[config.mk]
export PLATFORM = ihp-sg13g2
export DESIGN_NAME = modbus_sram_arbiter
export DESIGN_NICKNAME = d
export VERILOG_FILES = /design/src/rtl/modbus_sram_pkg.sv /design/src/rtl/modbus_rr_arb2.sv /design/src/rtl/modbus_sram_arbiter.sv
export SDC_FILE = /design/constraint.sdc
export NUM_CORES = 1
export LEC_CHECK = 0
export BUFFER_PORTS_ARGS = -buffer_cell sg13g2_buf_4
export CAP_MARGIN = 15
export CORE_MARGIN = 17
export CORE_UTILIZATION = 25
export DETAILED_ROUTE_END_ITERATION = 10
export SYNTH_ARGS = -nofsm -noshare
export SYNTH_HDL_FRONTEND = slang
export SYNTH_SLANG_ARGS = --single-unit
[constraint.sdc]
create_clock -name i_clk -period 1.9 [get_ports i_clk]
set_input_delay 0.095 -clock i_clk [delete_from_list [all_inputs] [get_ports i_clk]]
set_output_delay 0.095 -clock i_clk [all_outputs]
set_load 0.05 [all_outputs]
[src/rtl/modbus_sram_pkg.sv]
// Shared types for the register-space SRAM arbiter:
// FSM states, port owner encoding and the Modbus write mask.
package modbus_sram_pkg;

  typedef enum logic [1:0] {
    ST_IDLE  = 2'd0,
    ST_ISSUE = 2'd1,
    ST_WAIT  = 2'd2,
    ST_DONE  = 2'd3
  } state_e;

  typedef enum logic {
    OWN_WB = 1'b0,
    OWN_MB = 1'b1
  } owner_e;

  localparam logic [3:0] MB_WMASK = 4'b0011;

endpackage

[src/rtl/modbus_rr_arb2.sv]
// Two-way round-robin picker: bit 0 = Wishbone, bit 1 = Modbus.
// Combinational; the caller only acts on the grant while idle.
module modbus_rr_arb2
  import modbus_sram_pkg::*;
(
  input  logic [1:0] req_i,
  input  owner_e     last_i,
  output logic [1:0] gnt_o
);

  // a tie goes to whichever side did not own the previous access
  always_comb begin
    gnt_o = req_i;
    if (req_i == 2'b11) begin
      gnt_o = (last_i == OWN_WB) ? 2'b10 : 2'b01;
    end
  end

endmodule

[src/rtl/modbus_sram_arbiter.sv]
// Shares SRAM port 0 between the Wishbone slave and the Modbus
// controller: one access in flight, round-robin, registered controls.
module modbus_sram_arbiter
  import modbus_sram_pkg::*;
#(
  parameter int ADDR_W = 8,
  parameter int RD_LAT = 1
) (
  input  logic              i_clk,
  input  logic              i_rst_n,
  input  logic              i_wbs_cyc,
  input  logic              i_wbs_stb,
  input  logic              i_wbs_we,
  input  logic [3:0]        i_wbs_sel,
  input  logic [31:0]       i_wbs_adr,
  input  logic [31:0]       i_wbs_dat,
  output logic              o_wbs_ack,
  output logic [31:0]       o_wbs_dat,
  input  logic [ADDR_W-1:0] i_mb_addr,
  input  logic              i_mb_wren,
  input  logic              i_mb_rden,
  input  logic [15:0]       i_mb_din,
  output logic [15:0]       o_mb_dout,
  output logic              o_mb_rdvalid,
  output logic              o_mb_wrready,
  output logic              o_mb_drop,
  output logic              sram_csb0,
  output logic              sram_web0,
  output logic [3:0]        sram_wmask0,
  output logic [ADDR_W-1:0] sram_addr0,
  output logic [31:0]       sram_din0,
  input  logic [31:0]       sram_dout0
);

  localparam logic [1:0] LAT = 2'(RD_LAT);

  state_e state_q, state_d;
  owner_e owner_q, last_q;
  logic              op_we_q;
  logic [1:0]        cnt_q;
  logic [31:0]       rdata_q;

  logic              slot_v_q;
  logic [ADDR_W-1:0] slot_addr_q;
  logic [15:0]       slot_din_q;
  logic              slot_we_q;
  logic              drop_q;

  logic              csb_q, web_q;
  logic [3:0]        wmask_q;
  logic [ADDR_W-1:0] addr_q;
  logic [31:0]       din_q;

  logic       wb_req, mb_pulse, mb_done;
  logic [1:0] gnt;
  logic       unused_adr;

  assign wb_req   = i_wbs_cyc & i_wbs_stb;
  assign mb_pulse = i_mb_wren | i_mb_rden;
  assign mb_done  = (state_q == ST_DONE) && (owner_q == OWN_MB);

  assign unused_adr = ^{i_wbs_adr[31:ADDR_W+2], i_wbs_adr[1:0]};

  modbus_rr_arb2 u_arb (
    .req_i  ({slot_v_q, wb_req}),
    .last_i (last_q),
    .gnt_o  (gnt)
  );

  // FSM state register
  always_ff @(posedge i_clk or negedge i_rst_n) begin
    if (!i_rst_n) state_q <= ST_IDLE;
    else          state_q <= state_d;
  end

  // FSM next state
  always_comb begin
    state_d = state_q;
    unique case (state_q)
      ST_IDLE:  if (|gnt) state_d = ST_ISSUE;
      ST_ISSUE: state_d = op_we_q ? ST_DONE : ST_WAIT;
      ST_WAIT:  if (cnt_q == 2'd1) state_d = ST_DONE;
      ST_DONE:  state_d = ST_IDLE;
    endcase
  end

  // completion strobes, one cycle in DONE
  always_comb begin
    o_wbs_ack    = (state_q == ST_DONE) && (owner_q == OWN_WB);
    o_mb_rdvalid = mb_done && !op_we_q;
  end

  // SRAM controls, read capture and grant history
  always_ff @(posedge i_clk or negedge i_rst_n) begin
    if (!i_rst_n) begin
      csb_q   <= 1'b1;
      web_q   <= 1'b1;
      wmask_q <= '0;
      addr_q  <= '0;
      din_q   <= '0;
      owner_q <= OWN_WB;
      last_q  <= OWN_WB;
      op_we_q <= 1'b0;
      cnt_q   <= '0;
      rdata_q <= '0;
    end else begin
      unique case (state_q)
        ST_IDLE: begin
          if (gnt[1]) begin
            owner_q <= OWN_MB;
            op_we_q <= slot_we_q;
            csb_q   <= 1'b0;
            web_q   <= ~slot_we_q;
            addr_q  <= slot_addr_q;
            din_q   <= {16'h0, slot_din_q};
            wmask_q <= slot_we_q ? MB_WMASK : 4'b0000;
          end else if (gnt[0]) begin
            owner_q <= OWN_WB;
            op_we_q <= i_wbs_we;
            csb_q   <= 1'b0;
            web_q   <= ~i_wbs_we;
            addr_q  <= i_wbs_adr[ADDR_W+1:2];
            din_q   <= i_wbs_dat;
            wmask_q <= i_wbs_we ? i_wbs_sel : 4'b0000;
          end
        end
        ST_ISSUE: begin
          csb_q <= 1'b1;
          web_q <= 1'b1;
          cnt_q <= LAT;
        end
        ST_WAIT: begin
          cnt_q <= cnt_q - 2'd1;
          if (cnt_q == 2'd1) rdata_q <= sram_dout0;
        end
        ST_DONE: last_q <= owner_q;
      endcase
    end
  end

  // one-deep Modbus request slot and drop flag
  always_ff @(posedge i_clk or negedge i_rst_n) begin
    if (!i_rst_n) begin
      slot_v_q    <= 1'b0;
      slot_addr_q <= '0;
      slot_din_q  <= '0;
      slot_we_q   <= 1'b0;
      drop_q      <= 1'b0;
    end else begin
      drop_q <= mb_pulse & slot_v_q;
      if (mb_done) begin
        slot_v_q <= 1'b0;
      end else if (mb_pulse && !slot_v_q) begin
        slot_v_q    <= 1'b1;
        slot_addr_q <= i_mb_addr;
        slot_din_q  <= i_mb_din;
        slot_we_q   <= i_mb_wren;
      end
    end
  end

  assign o_wbs_dat    = rdata_q;
  assign o_mb_dout    = rdata_q[15:0];
  assign o_mb_wrready = ~slot_v_q;
  assign o_mb_drop    = drop_q;
  assign sram_csb0    = csb_q;
  assign sram_web0    = web_q;
  assign sram_wmask0  = wmask_q;
  assign sram_addr0   = addr_q;
  assign sram_din0    = din_q;

endmodule

Yosys cells after proc, flatten, opt, wreduce, memory -nomap -nowiden --
Cells that the tools add are included.
Storage, ports and cells: register bits 112, input bits 131, output and inout port bits 98, word-level logic and storage cells 76
Operators by class: add/subtract/negate cells 1, eq/ne operators 8, muxes and demuxes 26, bitwise logic cells 8, reductions and logical operators 17
Operators by type and width (count):
- two-way mux 32 bit | 2
- two-way mux 8 bit | 2
- two-way mux 4 bit | 3
- two-way mux 1 bit | 10
- two-way mux 2 bit | 5
- AND reduction 2 bit | 5
- one-hot mux 2 bit (4 select lines) | 1
- nonzero test 2 bit | 4
- == test 2 bit (second input constant) | 3
- inverter 1 bit | 5
- == test 2 x 1 -> 1 bit (second input constant) | 2
- logical AND 1 bit | 4
- != test 2 bit (second input constant) | 2
- one-hot mux 1 bit (2 select lines) | 2
- one-hot mux 2 bit (2 select lines) | 1
- != test 3 x 1 -> 1 bit (second input constant) | 1
- bitwise AND 1 bit | 2
- zero test 1 bit | 2
- zero test 2 bit | 1
- OR reduction 2 bit | 1
- subtractor 2 x 1 -> 2 bit (second input constant) | 1
- OR 1 bit | 1

Longest topological paths before layout --
Gate-level depths: netlist of run 1.
depth in word-level cells 6, mapped depth 7, depth with buffers taken out 4

Hierarchy --
A second synthesis of run 1 with hierarchy kept.
Second synthesis, totals: cells, all modules 338, area total of the unflattened synthesis 8819.8 um2
Modules (own cells, without submodules):
- modbus_sram_arbiter | times used 1, cells an instance 334, area an instance 8787.1 um2, sequential area each 5486.7 um2
- modbus_rr_arb2 | times used 1, cells an instance 4, area an instance 32.7 um2, sequential area each 0.0 um2

Worst setup path before layout of run 1 --
Ideal clock, no wire load.
path type reg-to-reg, start register state_q[1], end register slot_addr_q[0], setup time 122 ps, data arrival time 899 ps, data required time 1778 ps, slack 880 ps, cell stages (with the launch flop) 6, buffers on the path 2, clock period less this slack 1020 ps, cells stage by stage dfrbpq_1 buf_16 and3_2 nor3_2 buf_8 mux2_1
Between the ends: cells in the longest elaborated chain, start to end 4
RTL lines:
- start, declared | RTL line modbus_sram_arbiter.sv:37 | state_e state_q, state_d;
- start signal, assigned | RTL line modbus_sram_arbiter.sv:73 | else state_q <= state_d;
- == test 2 bit | RTL line modbus_sram_arbiter.sv:60 | assign mb_done = (state_q == ST_DONE) && (owner_q == OWN_MB);
- logical AND 1 bit | RTL line modbus_sram_arbiter.sv:60
- inverter 1 bit (no line)
- AND reduction 2 bit (no line)
- end signal, assigned | RTL line modbus_sram_arbiter.sv:155 | slot_addr_q <= i_mb_addr;
- end, declared | RTL line modbus_sram_arbiter.sv:44 | logic [ADDR_W-1:0] slot_addr_q;
No other way between the ends. A chain may end at the register's enable or synchronous reset.

Final worst setup path of run 1 --
start register last_q, end register wmask_q[2] (netlist: sram_wmask0[2])
Between the ends: cells in the longest elaborated chain, start to end 4, elaborated cells between the ends (all ways) 5, classes of those cells mux: 3; reduce/logical: 2
RTL lines:
- start, declared | RTL line modbus_sram_arbiter.sv:38 | owner_e owner_q, last_q;
- start signal, assigned | RTL line modbus_sram_arbiter.sv:136 | ST_DONE: last_q <= owner_q;
- two-way mux 2 bit (*) | RTL line modbus_rr_arb2.sv:15 | gnt_o = (last_i == OWN_WB) ? 2'b10 : 2'b01;
- two-way mux 2 bit (*) | RTL line modbus_rr_arb2.sv:14 | if (req_i == 2'b11) begin
- nonzero test 2 bit (no line)
- AND reduction 2 bit (no line)
- end signal, assigned | RTL line modbus_sram_arbiter.sv:116 | wmask_q <= slot_we_q ? MB_WMASK : 4'b0000;
- end signal, assigned | RTL line modbus_sram_arbiter.sv:124 | wmask_q <= i_wbs_we ? i_wbs_sel : 4'b0000;
- end, declared | RTL line modbus_sram_arbiter.sv:50 | logic [3:0] wmask_q;
Mark *: on every way between the ends. The rest lies on a longest branch, timed or not.

==> impl_results.md, run 1 <==
* Status: complete, but fails checks
* Failing checks: max-fanout violations
* WP buf/inv at 2
* TNS Setup at 0 ns
* Netlist Area Pre-Place at 0.008631 mm2
* First-pass GRT wire length at 33560 um
* Worst-margin pin slew at 0.3888 ns
* Setup crit start kind: flip-flop
* Clock latency on the worst-skew pair at roughly 0.29 ns
* Placer Congestion at about 0.56
* Final core occ at 41.73%
* Clock Path Buffers at 2
* Critical R2R Capture: sram_wmask0[2]
* Clock skew at 0.002244 ns
* RSZ-0062 raised after global routing: false
* # Taps at 0
* GRT Util Overall at 6.241%
* Most frequent cells in the layout: buf_4 (204), dfrbpq_1 (112), dlygate4sd3_1 (105)
* TritonCTS clock tree: built
* Max FO, Critical Path at 7
* DP HPWL at 16840 um
* Synthesized flop and latch total at 112
* Fin crit period at roughly 1.4 ns
* Reg2reg path depth at 6
* Detailed Routing Iterations Pass 1 at 4
* Root Driver: buf_8
* Comb pwr share at around two fifths
* CP max-delay cell: dlygate4sd3_1
* Cell breakdown of the critical path: nand3_1 -> nand2_1 -> buf_1 -> nand3_1 -> dlygate4sd3_1 -> o21ai_1
* Core ar. at 0.03362 mm2
* R2R Setup Slk at 0.53 ns
* Max-fanout violation count at 1
* Pwr per Cell Area at 849.5 mW/mm2
* Final Power at 11.92 mW
* Total congestion overflow at 0
* Cell variety after synth at 26
* Syn-to-layout area delta at 62.54%
* Die W at about 220 um
* Worst-path clk slew at 0.03 ns
* Max VDD drop at 11940 uV
* Die H at 219.8 um
* Seq pwr share at 43.6%
* Worst Hold Depth at 3
* Internal power at around 8 mW
* Critical Path AT at 1.53 ns
* Port buffer count at slightly above 200
* Slowest cell delay on critical path at 0.39 ns
* WS Path Type: reg -> reg
* CP dominant cell by count: nand3_1
* Relative slew slack at 84.49%
* Net Count, Synth at 545
* Number of global-route vias before repair at ~4500
* Post-CTS sizing at 0
* Worst Min Path Start: i_mb_wren
* Syn avg cell area at 20.85 um2
* Reg-to-reg startpoint: last_q
* Pin count of the biggest net entering global routing at 17
* Critical path's top delay family: buffers and inverters
* CTS Sinks at 112
* Clock power share at around 16%
* # rows at 48
* Avg WL per Cell at 29.61 um
* Final-report hold violation count at 0
* Commonest non-fill, non-tap cell in the layout: buf_4
* Switching Share at about a third
* Vias per cell at roughly 5.2
* DRC at 0
* # nets final at 887
* CP required at 2.07 ns
* # diodes at 0
* P_leak at 1373 nW
* NetSw at 3.904 mW
* # H-tree levels at 4
* Antenna violations before repair at 0
* Via count at 3947
* Cells after synthesis at 414
* Period utilisation layout at 72.01%
* Share of cells above drive strength 1 at 30.50%
* Worst hold endpoint: slot_we_q
* DRT antenna net count at 0
* Setup violators final at 0
* Starting Density at 25.67%
* YS warnings at 1
* IO Pins at about 230
* Crit. End Element: flip-flop
* Initial DRC count at 128
* Seq/Total Area, Yosys at 63.58%
* Max-Cap Viols at 0
* Clock buffer count from CTS at 17
* Max-slew violations at 0
* DIE AREA at a little under 0.05 mm2
* Routed WL at approximately 22000 um
* Fmax at 730.8 MHz
* Hold crit path type: in -> reg
-- per-layer routing --
| metal | routed length (um) | global-route usage, % | up-vias |
|---|---|---|---|
| Metal2 | 11890 | 14.91 | 1779 |
| Metal4 | 120 | 0 | 2 |
| Metal3 | 10300 | 10.49 | 13 |
| Metal5 | 13 | 0 | - |
| Metal1 | - | - | 2153 |
-- Yosys cell counts --
master	number	area share [%]
dfrbpq_1	112	64
mux2_1	56	12
nand2_1	50	4.2
inv_1	45	2.8
a21oi_1	27	2.8
a22oi_1	27	3.4
buf_1	27	2.3
o21ai_1	26	2.7
nand3_1	8	0.84
buf_2	5	0.53
buf_8	5	1.4
nor2_1	5	0.42
a21o_1	3	0.44
and2_1	3	0.32
nand2b_1	2	0.21
nor3_1	2	0.21
nor3_2	2	0.38
and3_1	1	0.15
and3_2	1	0.15
buf_16	1	0.53
buf_4	1	0.17
inv_2	1	0.084
nand2b_2	1	0.17
nand3b_1	1	0.15
nor2b_1	1	0.11
xor2_1	1	0.17
-- how the worst max path moves through the flow --
stage | start | to | slack (ns) | cells past startpoint
detailed placement | cnt_q[1] | o_wbs_dat[5] | 0.57 | 5
global route | last_q | sram_wmask0[2] | 0.38 | 6
global placement | state_q[1] | o_wbs_dat[30] | 0.58 | 5
CTS | last_q | sram_wmask0[1] | 0.50 | 6
floorplan | state_q[1] | slot_addr_q[0] | 0.88 | 5
finish | last_q | sram_wmask0[2] | 0.53 | 6
-- kinds of logic after synthesis --
| family | synth area share, % |
|---|---|
| AOI/OAI and AO/OA | 9.407 |
| xor gates and xnor gates | 0.1682 |
| buffers and inverters | 7.779 |
| DFF | 63.58 |
| muxes | 11.77 |
| and+or+nand+nor | 7.295 |
-- per-stage QoR --
step / area [um2] / setup WS, ns / hold WS [ns] / std cells
detailed placement: 11570 / 0.5728 / 0.2691 / 632
global route: 14030 / 0.3833 / 0.01547 / 754
finish: 14030 / 0.5317 / 0.04025 / 754
global placement: 11570 / 0.5828 / 0.2665 / 632
CTS: 14030 / 0.5011 / 0.02559 / 754
floorplan: 8631 / 0.8797 / 0.1920 / 414
-- cell type report --
class | instances | area (um2)
clock buffer | 17 | 749.3
fill | 1945 | 19590
inverter | 46 | 252.2
multi-input combinational | 217 | 2473
sequential | 112 | 5487
timing repair buffer | 362 | 5068
-- power groups by stage --
stage | combinational [mW] | clock [mW] | sequential, mW
finish | 4.80 | 1.92 | 5.20
detailed placement | 4.67 | 0 | 5.23
floorplan | 1.93 | 0 | 6.29
global route | 5.12 | 2.05 | 5.30
CTS | 4.84 | 1.97 | 5.20
global placement | 4.64 | 0 | 5.21
-- timing repair --
item	in CTS	in global routing
setup buffers	0	0
hold endpoints to repair	101	0
hold buffers	105	0
-- worst reg2reg max path: cells and delay by family (launching register included) --
family                 cells  stage delay, ns
buffers and inverters      2            0.57
and+or+nand+nor            3            0.41
DFF                        1            0.18
AOI/OAI and AO/OA          1            0.08
-- sequential cells by signal, summed over array words and instances (netlist names), 2 cells and up --
signal and count:
cnt_q 2, slot_addr_q 8, sram_wmask0 4, state_q 2, sram_addr0 8, slot_din_q 16, o_wbs_dat 32, sram_din0 32
No activity file was read; power rests on OpenSTA's default activity.
==> inputs of run 2 (changes only) <==
- clock period: 1.9 -> 1.2 ns (I/O delays scaled with it)
==> run 2 against run 1 <==
- sequential power increased by 58%
- via count increased by 0.35%
- first-iteration DRC count increased by 25%
- hold slack got worse by 0.018 ns
- count of clock-buffer cells in the layout unchanged
- flip-flop and latch count unchanged
- critical path depth decreased by 2
- the flow still finishes with violations (max-fanout violations)
- setup slack got worse by 0.45 ns
- critical endpoint is now o_mb_rdvalid
- register-to-register slack got worse by 0.39 ns
- final cell count increased by 0.27%
- largest power group unchanged
- design area increased by 1.1%
- die area unchanged
==> impl_results.md, run 2 (synthesis gave the netlist of run 1 again) <==
* Avg WL per Cell at 30.00 um (was 29.61 um)
* Max-slew violations at 0 (unchanged)
* DRC at 0 (unchanged)
* Metal2 Track Usage GR at 15.69% (was 14.91%)
* # H-tree levels at 4 (unchanged)
* CP required at 1.14 ns (was 2.07 ns)
* CP Launch Point: state_q[1] (was last_q)
* Crit. End Element: primary output (was flip-flop)
* Clock latency on the worst-skew pair at 0.30 ns (was 0.29 ns)
* Hold crit path type: in -> reg (unchanged)
* Share of cells above drive strength 1 at 34.13% (was 30.50%)
* # rows at 48 (unchanged)
* Fmax at 896.1 MHz
* P_leak at 1367 nW (was 1373 nW)
* Port buffer count at 204 (unchanged)
* R2R Setup Slk at 0.14 ns (was 0.53 ns)
* RSZ-0062 raised after global routing: false (unchanged)
* Reg2reg path depth at 5 (was 6)
* Max VDD drop at 17740 uV (was 11940 uV)
* Vias per cell at 5.239 (was 5.235)
* DIE AREA at 0.04831 mm2 (unchanged)
* CP max-delay cell: dfrbpq_1 (was dlygate4sd3_1)
* Critical Path AT at 1.06 ns (was 1.53 ns)
* Clock Path Buffers at 2 (unchanged)
* Metal4 usage at 0% (unchanged)
* Setup crit start kind: flip-flop (unchanged)
* Die W at 219.8 um (unchanged)
* Relative slew slack at 91.07% (was 84.49%)
* Total congestion overflow at 0 (unchanged)
* First-pass GRT wire length at 34290 um (was 33560 um)
* Final-report hold violation count at 0 (unchanged)
* Detailed Routing Iterations Pass 1 at 4 (unchanged)
* Initial DRC count at 160 (was 128)
* Max FO, Critical Path at 6 (was 7)
* Critical R2R Capture: o_wbs_dat[7] (was sram_wmask0[2])
* DRT antenna net count at 0 (unchanged)
* Setup violators final at 0 (unchanged)
* # nets final at 889 (was 887)
* IO Pins at 229 (unchanged)
* Core ar. at 0.03362 mm2 (unchanged)
* Failing checks: max-fanout violations (unchanged)
* Worst-margin pin slew at 0.2239 ns (was 0.3888 ns)
* Starting Density at 25.67% (unchanged)
* Routed WL at 22680 um (was 22320 um)
* Via count at 3961 (was 3947)
* Metal3 Resource Use GR at 10.39% (was 10.49%)
* Max-Cap Viols at 0 (unchanged)
* Pwr per Cell Area at 1351 mW/mm2 (was 849.5 mW/mm2)
* Root Driver: buf_8 (unchanged)
* Reg-to-reg startpoint: state_q[1] (was last_q)
* Pin count of the biggest net entering global routing at 17 (unchanged)
* DP HPWL at 17020 um (was 16840 um)
* # Taps at 0 (unchanged)
* Max-fanout violation count at 1 (unchanged)
* Fin crit period at 1.116 ns
* WS Path Type: reg -> out (was reg -> reg)
* Most frequent cells in the layout: buf_4 (212), dfrbpq_1 (111), dlygate4sd3_1 (102) (was buf_4 (204), dfrbpq_1 (112), dlygate4sd3_1 (105))
* CTS Sinks at 112 (unchanged)
* Cell breakdown of the critical path: buf_2 -> nand3_1 -> nor2_2 -> buf_8 (was nand3_1 -> nand2_1 -> buf_1 -> nand3_1 -> dlygate4sd3_1 -> o21ai_1)
* Antenna violations before repair at 0 (unchanged)
* Worst-path clk slew at 0.03 ns (about the same)
* TritonCTS clock tree: built (unchanged)
* Worst Setup Slack post-DPL at 0.02131 ns (was 0.5728 ns)
* Commonest non-fill, non-tap cell in the layout: buf_4 (unchanged)
* Placer Congestion at 0.5582 (was 0.5631)
* Number of global-route vias before repair at 4476 (was 4507)
* Top Usage Layer GRT: Metal2 (unchanged)
* Slowest cell delay on critical path at 0.24 ns (was 0.39 ns)
* Final Power at 19.16 mW (was 11.92 mW)
* Syn-to-layout area delta at 64.35% (was 62.54%)
* Die H at 219.8 um (unchanged)
* Fill cell count at 1940 (was 1945)
* Worst hold margin at 0.02245 ns (was 0.04025 ns)
* Clock skew at 0.003609 ns (was 0.002244 ns)
* Worst setup margin at 0.08400 ns (was 0.5317 ns)
* # diodes at 0 (unchanged)
* Period utilisation layout at 93.00%
* Final core occ at 42.20% (was 41.73%)
* Status: complete, but fails checks (unchanged)
* GRT Util Overall at 6.381% (was 6.241%)
* CP endpoint: o_mb_rdvalid (was sram_wmask0[2])
* TNS Setup at 0 ns (unchanged)
* Clock buffer count from CTS at 17 (unchanged)
==> run 2: critical path: cells and delay by family, from the launching register on <==
kind / cells / cell delay (ns)
buf+inv: 2 / 0.25
flops: 1 / 0.24
simple gates: 2 / 0.27
==> run 2: power breakdown <==
group | total [mW] | internal [mW] | switching (mW)
logic | 7.88 | 3.38 | 4.50
registers | 8.23 | 7.54 | 0.699
clock network | 3.04 | 2.00 | 1.05
total | 19.2 | 12.9 | 6.25
==> run 2: area by class of cell <==
class	count	area [um2]	area share [%]
timing repair buffer	364	5218	36.79
inverter	46	252.2	1.778
sequential	112	5489	38.69
multi-input combinational	217	2477	17.46
clock buffer	17	749.3	5.283
==> run 2: worst min-delay path by stage <==
| stage | cells after the start | startpoint | to | slack [ns] |
|---|---|---|---|---|
| floorplan | 0 | i_rst_n | cnt_q[0] | 0.16 |
| global placement | 3 | i_wbs_adr[5] | sram_addr0[3] | 0.23 |
| detailed placement | 3 | i_wbs_adr[3] | sram_addr0[1] | 0.23 |
| CTS | 3 | i_mb_rden | slot_we_q | 0.01 |
| global route | 3 | i_mb_rden | slot_we_q | 0.006 |
| finish | 3 | i_mb_rden | slot_we_q | 0.02 |
==> run 2: routing by layer <==
metal | wire [um] | part of all wire (%)
Metal2 | 12320 | 54
Metal4 | 170 | 0.75
Metal3 | 10190 | 45
Metal5 | 0 | 0
==> run 2: repair_timing <==
item                                    in CTS  in global routing
pin swaps                                    0                  2
hold buffers                               102                  0
endpoints found under the setup margin       1                 29
gates cloned                                 0                  0
endpoints found under the hold margin      101                  0
gates resized for setup                      2                  4
setup buffers                                0                  1
==> run 2: per-stage QoR <==
| stage | cell area [um2] | instances |
|---|---|---|
| finish | 14190 | 756 |
| global route | 14190 | 756 |
| CTS | 14150 | 755 |
| detailed placement | 11730 | 636 |
| global placement | 11730 | 636 |
| floorplan | 8631 | 414 |
==> inputs of run 3 (changes only) <==
- ABC_AREA: not set -> 1
- SETUP_SLACK_MARGIN: not set -> 0.05
==> run 3 against run 2 <==
- the run still ends with max-fanout violations unresolved
- final cell count is 5.4% higher
- setup slack improved by 0.069 ns
- sequential power about the same
- register-to-register slack improved by 0.03 ns
- utilization shrank 1.2 points
- global-route usage is 0.22 points lower
==> impl_results.md, run 3 <==
* Status: complete, but fails checks (unchanged)
* Failing checks: max-fanout violations (unchanged)
* CP required at 1.14 ns (about the same)
* Relative slew slack at 90.84% (was 91.07%)
* YS warnings at 1 (unchanged)
* Clock latency on the worst-skew pair at 0.30 ns (about the same)
* TritonCTS clock tree: built (unchanged)
* Top-count cell post-synth: dfrbpq_1 (unchanged)
* # rows at 49 (was 48)
* WS Path Type: reg -> out (unchanged)
* Die H at 221.9 um (was 219.8 um)
* Pwr per Cell Area at 1342 mW/mm2 (was 1351 mW/mm2)
* Clock buffer count from CTS at 17 (unchanged)
* Placer Congestion at 0.4902 (was 0.5582)
* Commonest non-fill, non-tap cell in the layout: buf_4 (unchanged)
* Max FO, Critical Path at 5 (was 6)
* Routed WL at 22790 um (was 22680 um)
* CP max-delay cell: dfrbpq_1 (unchanged)
* Syn avg cell area at 19.36 um2 (was 20.85 um2)
* Fmax at 954.7 MHz (was 896.1 MHz)
* Mux cell area share after synthesis at 10.28% (was 11.77%)
* Antenna violations before repair at 0 (unchanged)
* Total congestion overflow at 0 (unchanged)
* Simple logic cell fraction of the synthesized area at 14.30% (was 7.295%)
* Final-report hold violation count at 0 (unchanged)
* Cells after synthesis at 456 (was 414)
* Post-DP Area at 0.01184 mm2 (was 0.01173 mm2)
* Critical Path AT at 0.99 ns (was 1.06 ns)
* Max-slew violations at 0 (unchanged)
* Yosys top cell area share at 62.15% (was 63.58%)
* GRT Util Overall at 6.156% (was 6.381%)
* Max-fanout violation count at 1 (unchanged)
* Synthesized flop and latch total at 112 (unchanged)
* Avg WL per Cell at 28.59 um (was 30.00 um)
* Syn-to-layout area delta at 60.95% (was 64.35%)
* Worst hold margin at 0.009423 ns (was 0.02245 ns)
* RSZ-0062 raised after global routing: false (unchanged)
* Cell variety after synth at 23 (was 26)
* Crit. End Element: primary output (unchanged)
* Netlist Area Pre-Place at 0.008829 mm2 (was 0.008631 mm2)
* DRC at 0 (unchanged)
* Post-synth top cells: dfrbpq_1 (112), nand2_1 (97), mux2_1 (50) (was dfrbpq_1 (112), mux2_1 (56), nand2_1 (50))
* DP HPWL at 17420 um (was 17020 um)
* # nets final at 930 (was 889)
* Pin count of the biggest net entering global routing at 17 (unchanged)
* Detailed Routing Iterations Pass 1 at 5 (was 4)
* Net Count, Synth at 587 (was 545)
* Prevailing post-synth register cell: dfrbpq_1 (unchanged)
* Slowest cell delay on critical path at 0.24 ns (about the same)
* Fill cell count at 2033 (was 1940)
* Starting Density at 25.46% (was 25.67%)
* Setup violators final at 0 (unchanged)
* Max VDD drop at 17580 uV (was 17740 uV)
* Fin crit period at 1.047 ns (was 1.116 ns)
* Worst-path clk slew at 0.03 ns (about the same)
* CTS Sinks at 112 (unchanged)
* # diodes at 0 (unchanged)
* Hold crit path type: in -> reg (unchanged)
* Root Driver: buf_8 (unchanged)
* Initial DRC count at 201 (was 160)
* Final Cell Area at 0.01421 mm2 (was 0.01419 mm2)
* Vias per cell at 5.238 (was 5.239)
* Via count at 4175 (was 3961)
* Share of cells above drive strength 1 at 31.99% (was 34.13%)
* Max-Cap Viols at 0 (unchanged)
* Setup crit start kind: flip-flop (unchanged)
* Clock skew at 0.004894 ns (was 0.003609 ns)
* Number of global-route vias before repair at 4456 (was 4476)
* Largest family of logic cells by synthesized area: simple AND/OR/NAND/NOR gates (was multiplexers)
* Xor-xnor portion of the synthesized cell area at 0.1644% (was 0.1682%)
* DRT antenna net count at 0 (unchanged)
* Cell taking the most area after synthesis: dfrbpq_1 (unchanged)
* Cell breakdown of the critical path: nand2_2 -> nor2_2 -> inv_1 -> nor2_1 -> buf_4 (was buf_2 -> nand3_1 -> nor2_2 -> buf_8)
* DIE AREA at 0.04925 mm2 (was 0.04831 mm2)
* Port buffer count at 204 (unchanged)
* IO Pins at 229 (unchanged)
* P_leak at 1426 nW (was 1367 nW)
* # H-tree levels at 4 (unchanged)
* Compound-Gate Fraction of Synth Area at 6.042% (was 9.407%)
* TNS Setup at 0 ns (unchanged)
* Seq/Total Area, Yosys at 62.15% (was 63.58%)
* Period utilisation layout at 87.28% (was 93.00%)
* Most frequent cells in the layout: buf_4 (206), dfrbpq_1 (111), nand2_1 (97), dlygate4sd3_1 (97), mux2_1 (50) (was buf_4 (212), dfrbpq_1 (111), dlygate4sd3_1 (102))
* Clock Path Buffers at 2 (unchanged)
* Die W at 221.9 um (was 219.8 um)
* Worst-margin pin slew at 0.2298 ns (was 0.2239 ns)
* Leading post-synthesis cells by cell area: dfrbpq_1 (62%), mux2_1 (10%), nand2_1 (8.0%) (was dfrbpq_1 (64%), mux2_1 (12%), nand2_1 (4.2%))
* Core ar. at 0.03467 mm2 (was 0.03362 mm2)
* # Taps at 0 (unchanged)
* First-pass GRT wire length at 33120 um (was 34290 um)
-- run 3: changes by cell type after synthesis, sizes merged, moves of 14 or more --
cell | previous run | this run
a21oi | 27 | 11
o21ai | 26 | 43
a22oi | 27 | 0
nand2b | 3 | 17
nand2 | 50 | 102
nor2 | 5 | 34
-- run 3: per-layer routing --
| layer | wire length, um | global-route usage, % | vias up | share of wire (%) |
|---|---|---|---|---|
| Metal4 | 705 | 0.09779 | 4 | 3.1 |
| Metal3 | 8133 | 8.367 | 81 | 36 |
| Metal2 | 13930 | 17.11 | 1865 | 61 |
| Metal1 | - | - | 2225 | - |
| Metal5 | 19 | 0 | - | 0.083 |
-- run 3: final timing paths --
path	to	startpoint	depth (start not counted)	slack, ns
max	o_mb_rdvalid	state_q[0]	5	0.15
min	sram_addr0[0]	i_wbs_adr[2]	5	0.009
max reg2reg	sram_din0[22]	slot_v_q	6	0.17
min reg2reg	sram_din0[25]	sram_din0[25]	2	0.29
max in group asynchronous	o_wbs_dat[18]	i_rst_n	4	0.39
min in group asynchronous	sram_din0[10]	i_rst_n	2	0.35
-- run 3: worst max-delay path, delay by kind of cell (launching register included) --
kind | cells | cell delay [ns]
and+or+nand+nor | 3 | 0.25
DFF | 1 | 0.24
buffers and inverters | 2 | 0.21
-- run 3: per-stage QoR --
stage / cells / power, mW / util [%] / setup WS [ns]
floorplan: 456 / 13.10 / - / 0.3199
global placement: 680 / 15.82 / 34.15 / 0.1203
detailed placement: 680 / 15.88 / 34.15 / 0.1290
CTS: 793 / 19.18 / 40.84 / 0.1073
global route: 797 / 19.96 / 40.98 / 0.06433
finish: 797 / 19.07 / 40.98 / 0.1526
-- run 3: logic make-up (layout without fill, tap and decap cells) --
kind of cell              after synthesis  after routing
AOI/OAI and AO/OA                      57             57
muxes                                  50             50
and+or+nand+nor                       163            163
xor gates and xnor gates                1              1
buffers and inverters                  73            414
DFF                                   112            112
-- run 3: repair_timing --
action                                  CTS  global route
hold buffers                             96             1
endpoints found under the setup margin    0            26
endpoints found under the hold margin    98             1
gates resized for setup                   0             6
setup buffers                             0             3
-- run 3: report_power, final --
group | total (mW) | internal, mW | switching [mW]
logic | 7.77 | 3.18 | 4.59
registers | 8.26 | 7.58 | 0.679
clock network | 3.05 | 2.00 | 1.05
-- run 3: layout make-up --
class / count / area [um2] / share of cell area (%)
Inverter: 36 / 208.7 / 1.468
Sequential cell: 112 / 5489 / 38.62
Multi-Input combinational cell: 271 / 2718 / 19.13
Timing Repair Buffer: 361 / 5046 / 35.51
Clock buffer: 17 / 749.3 / 5.273
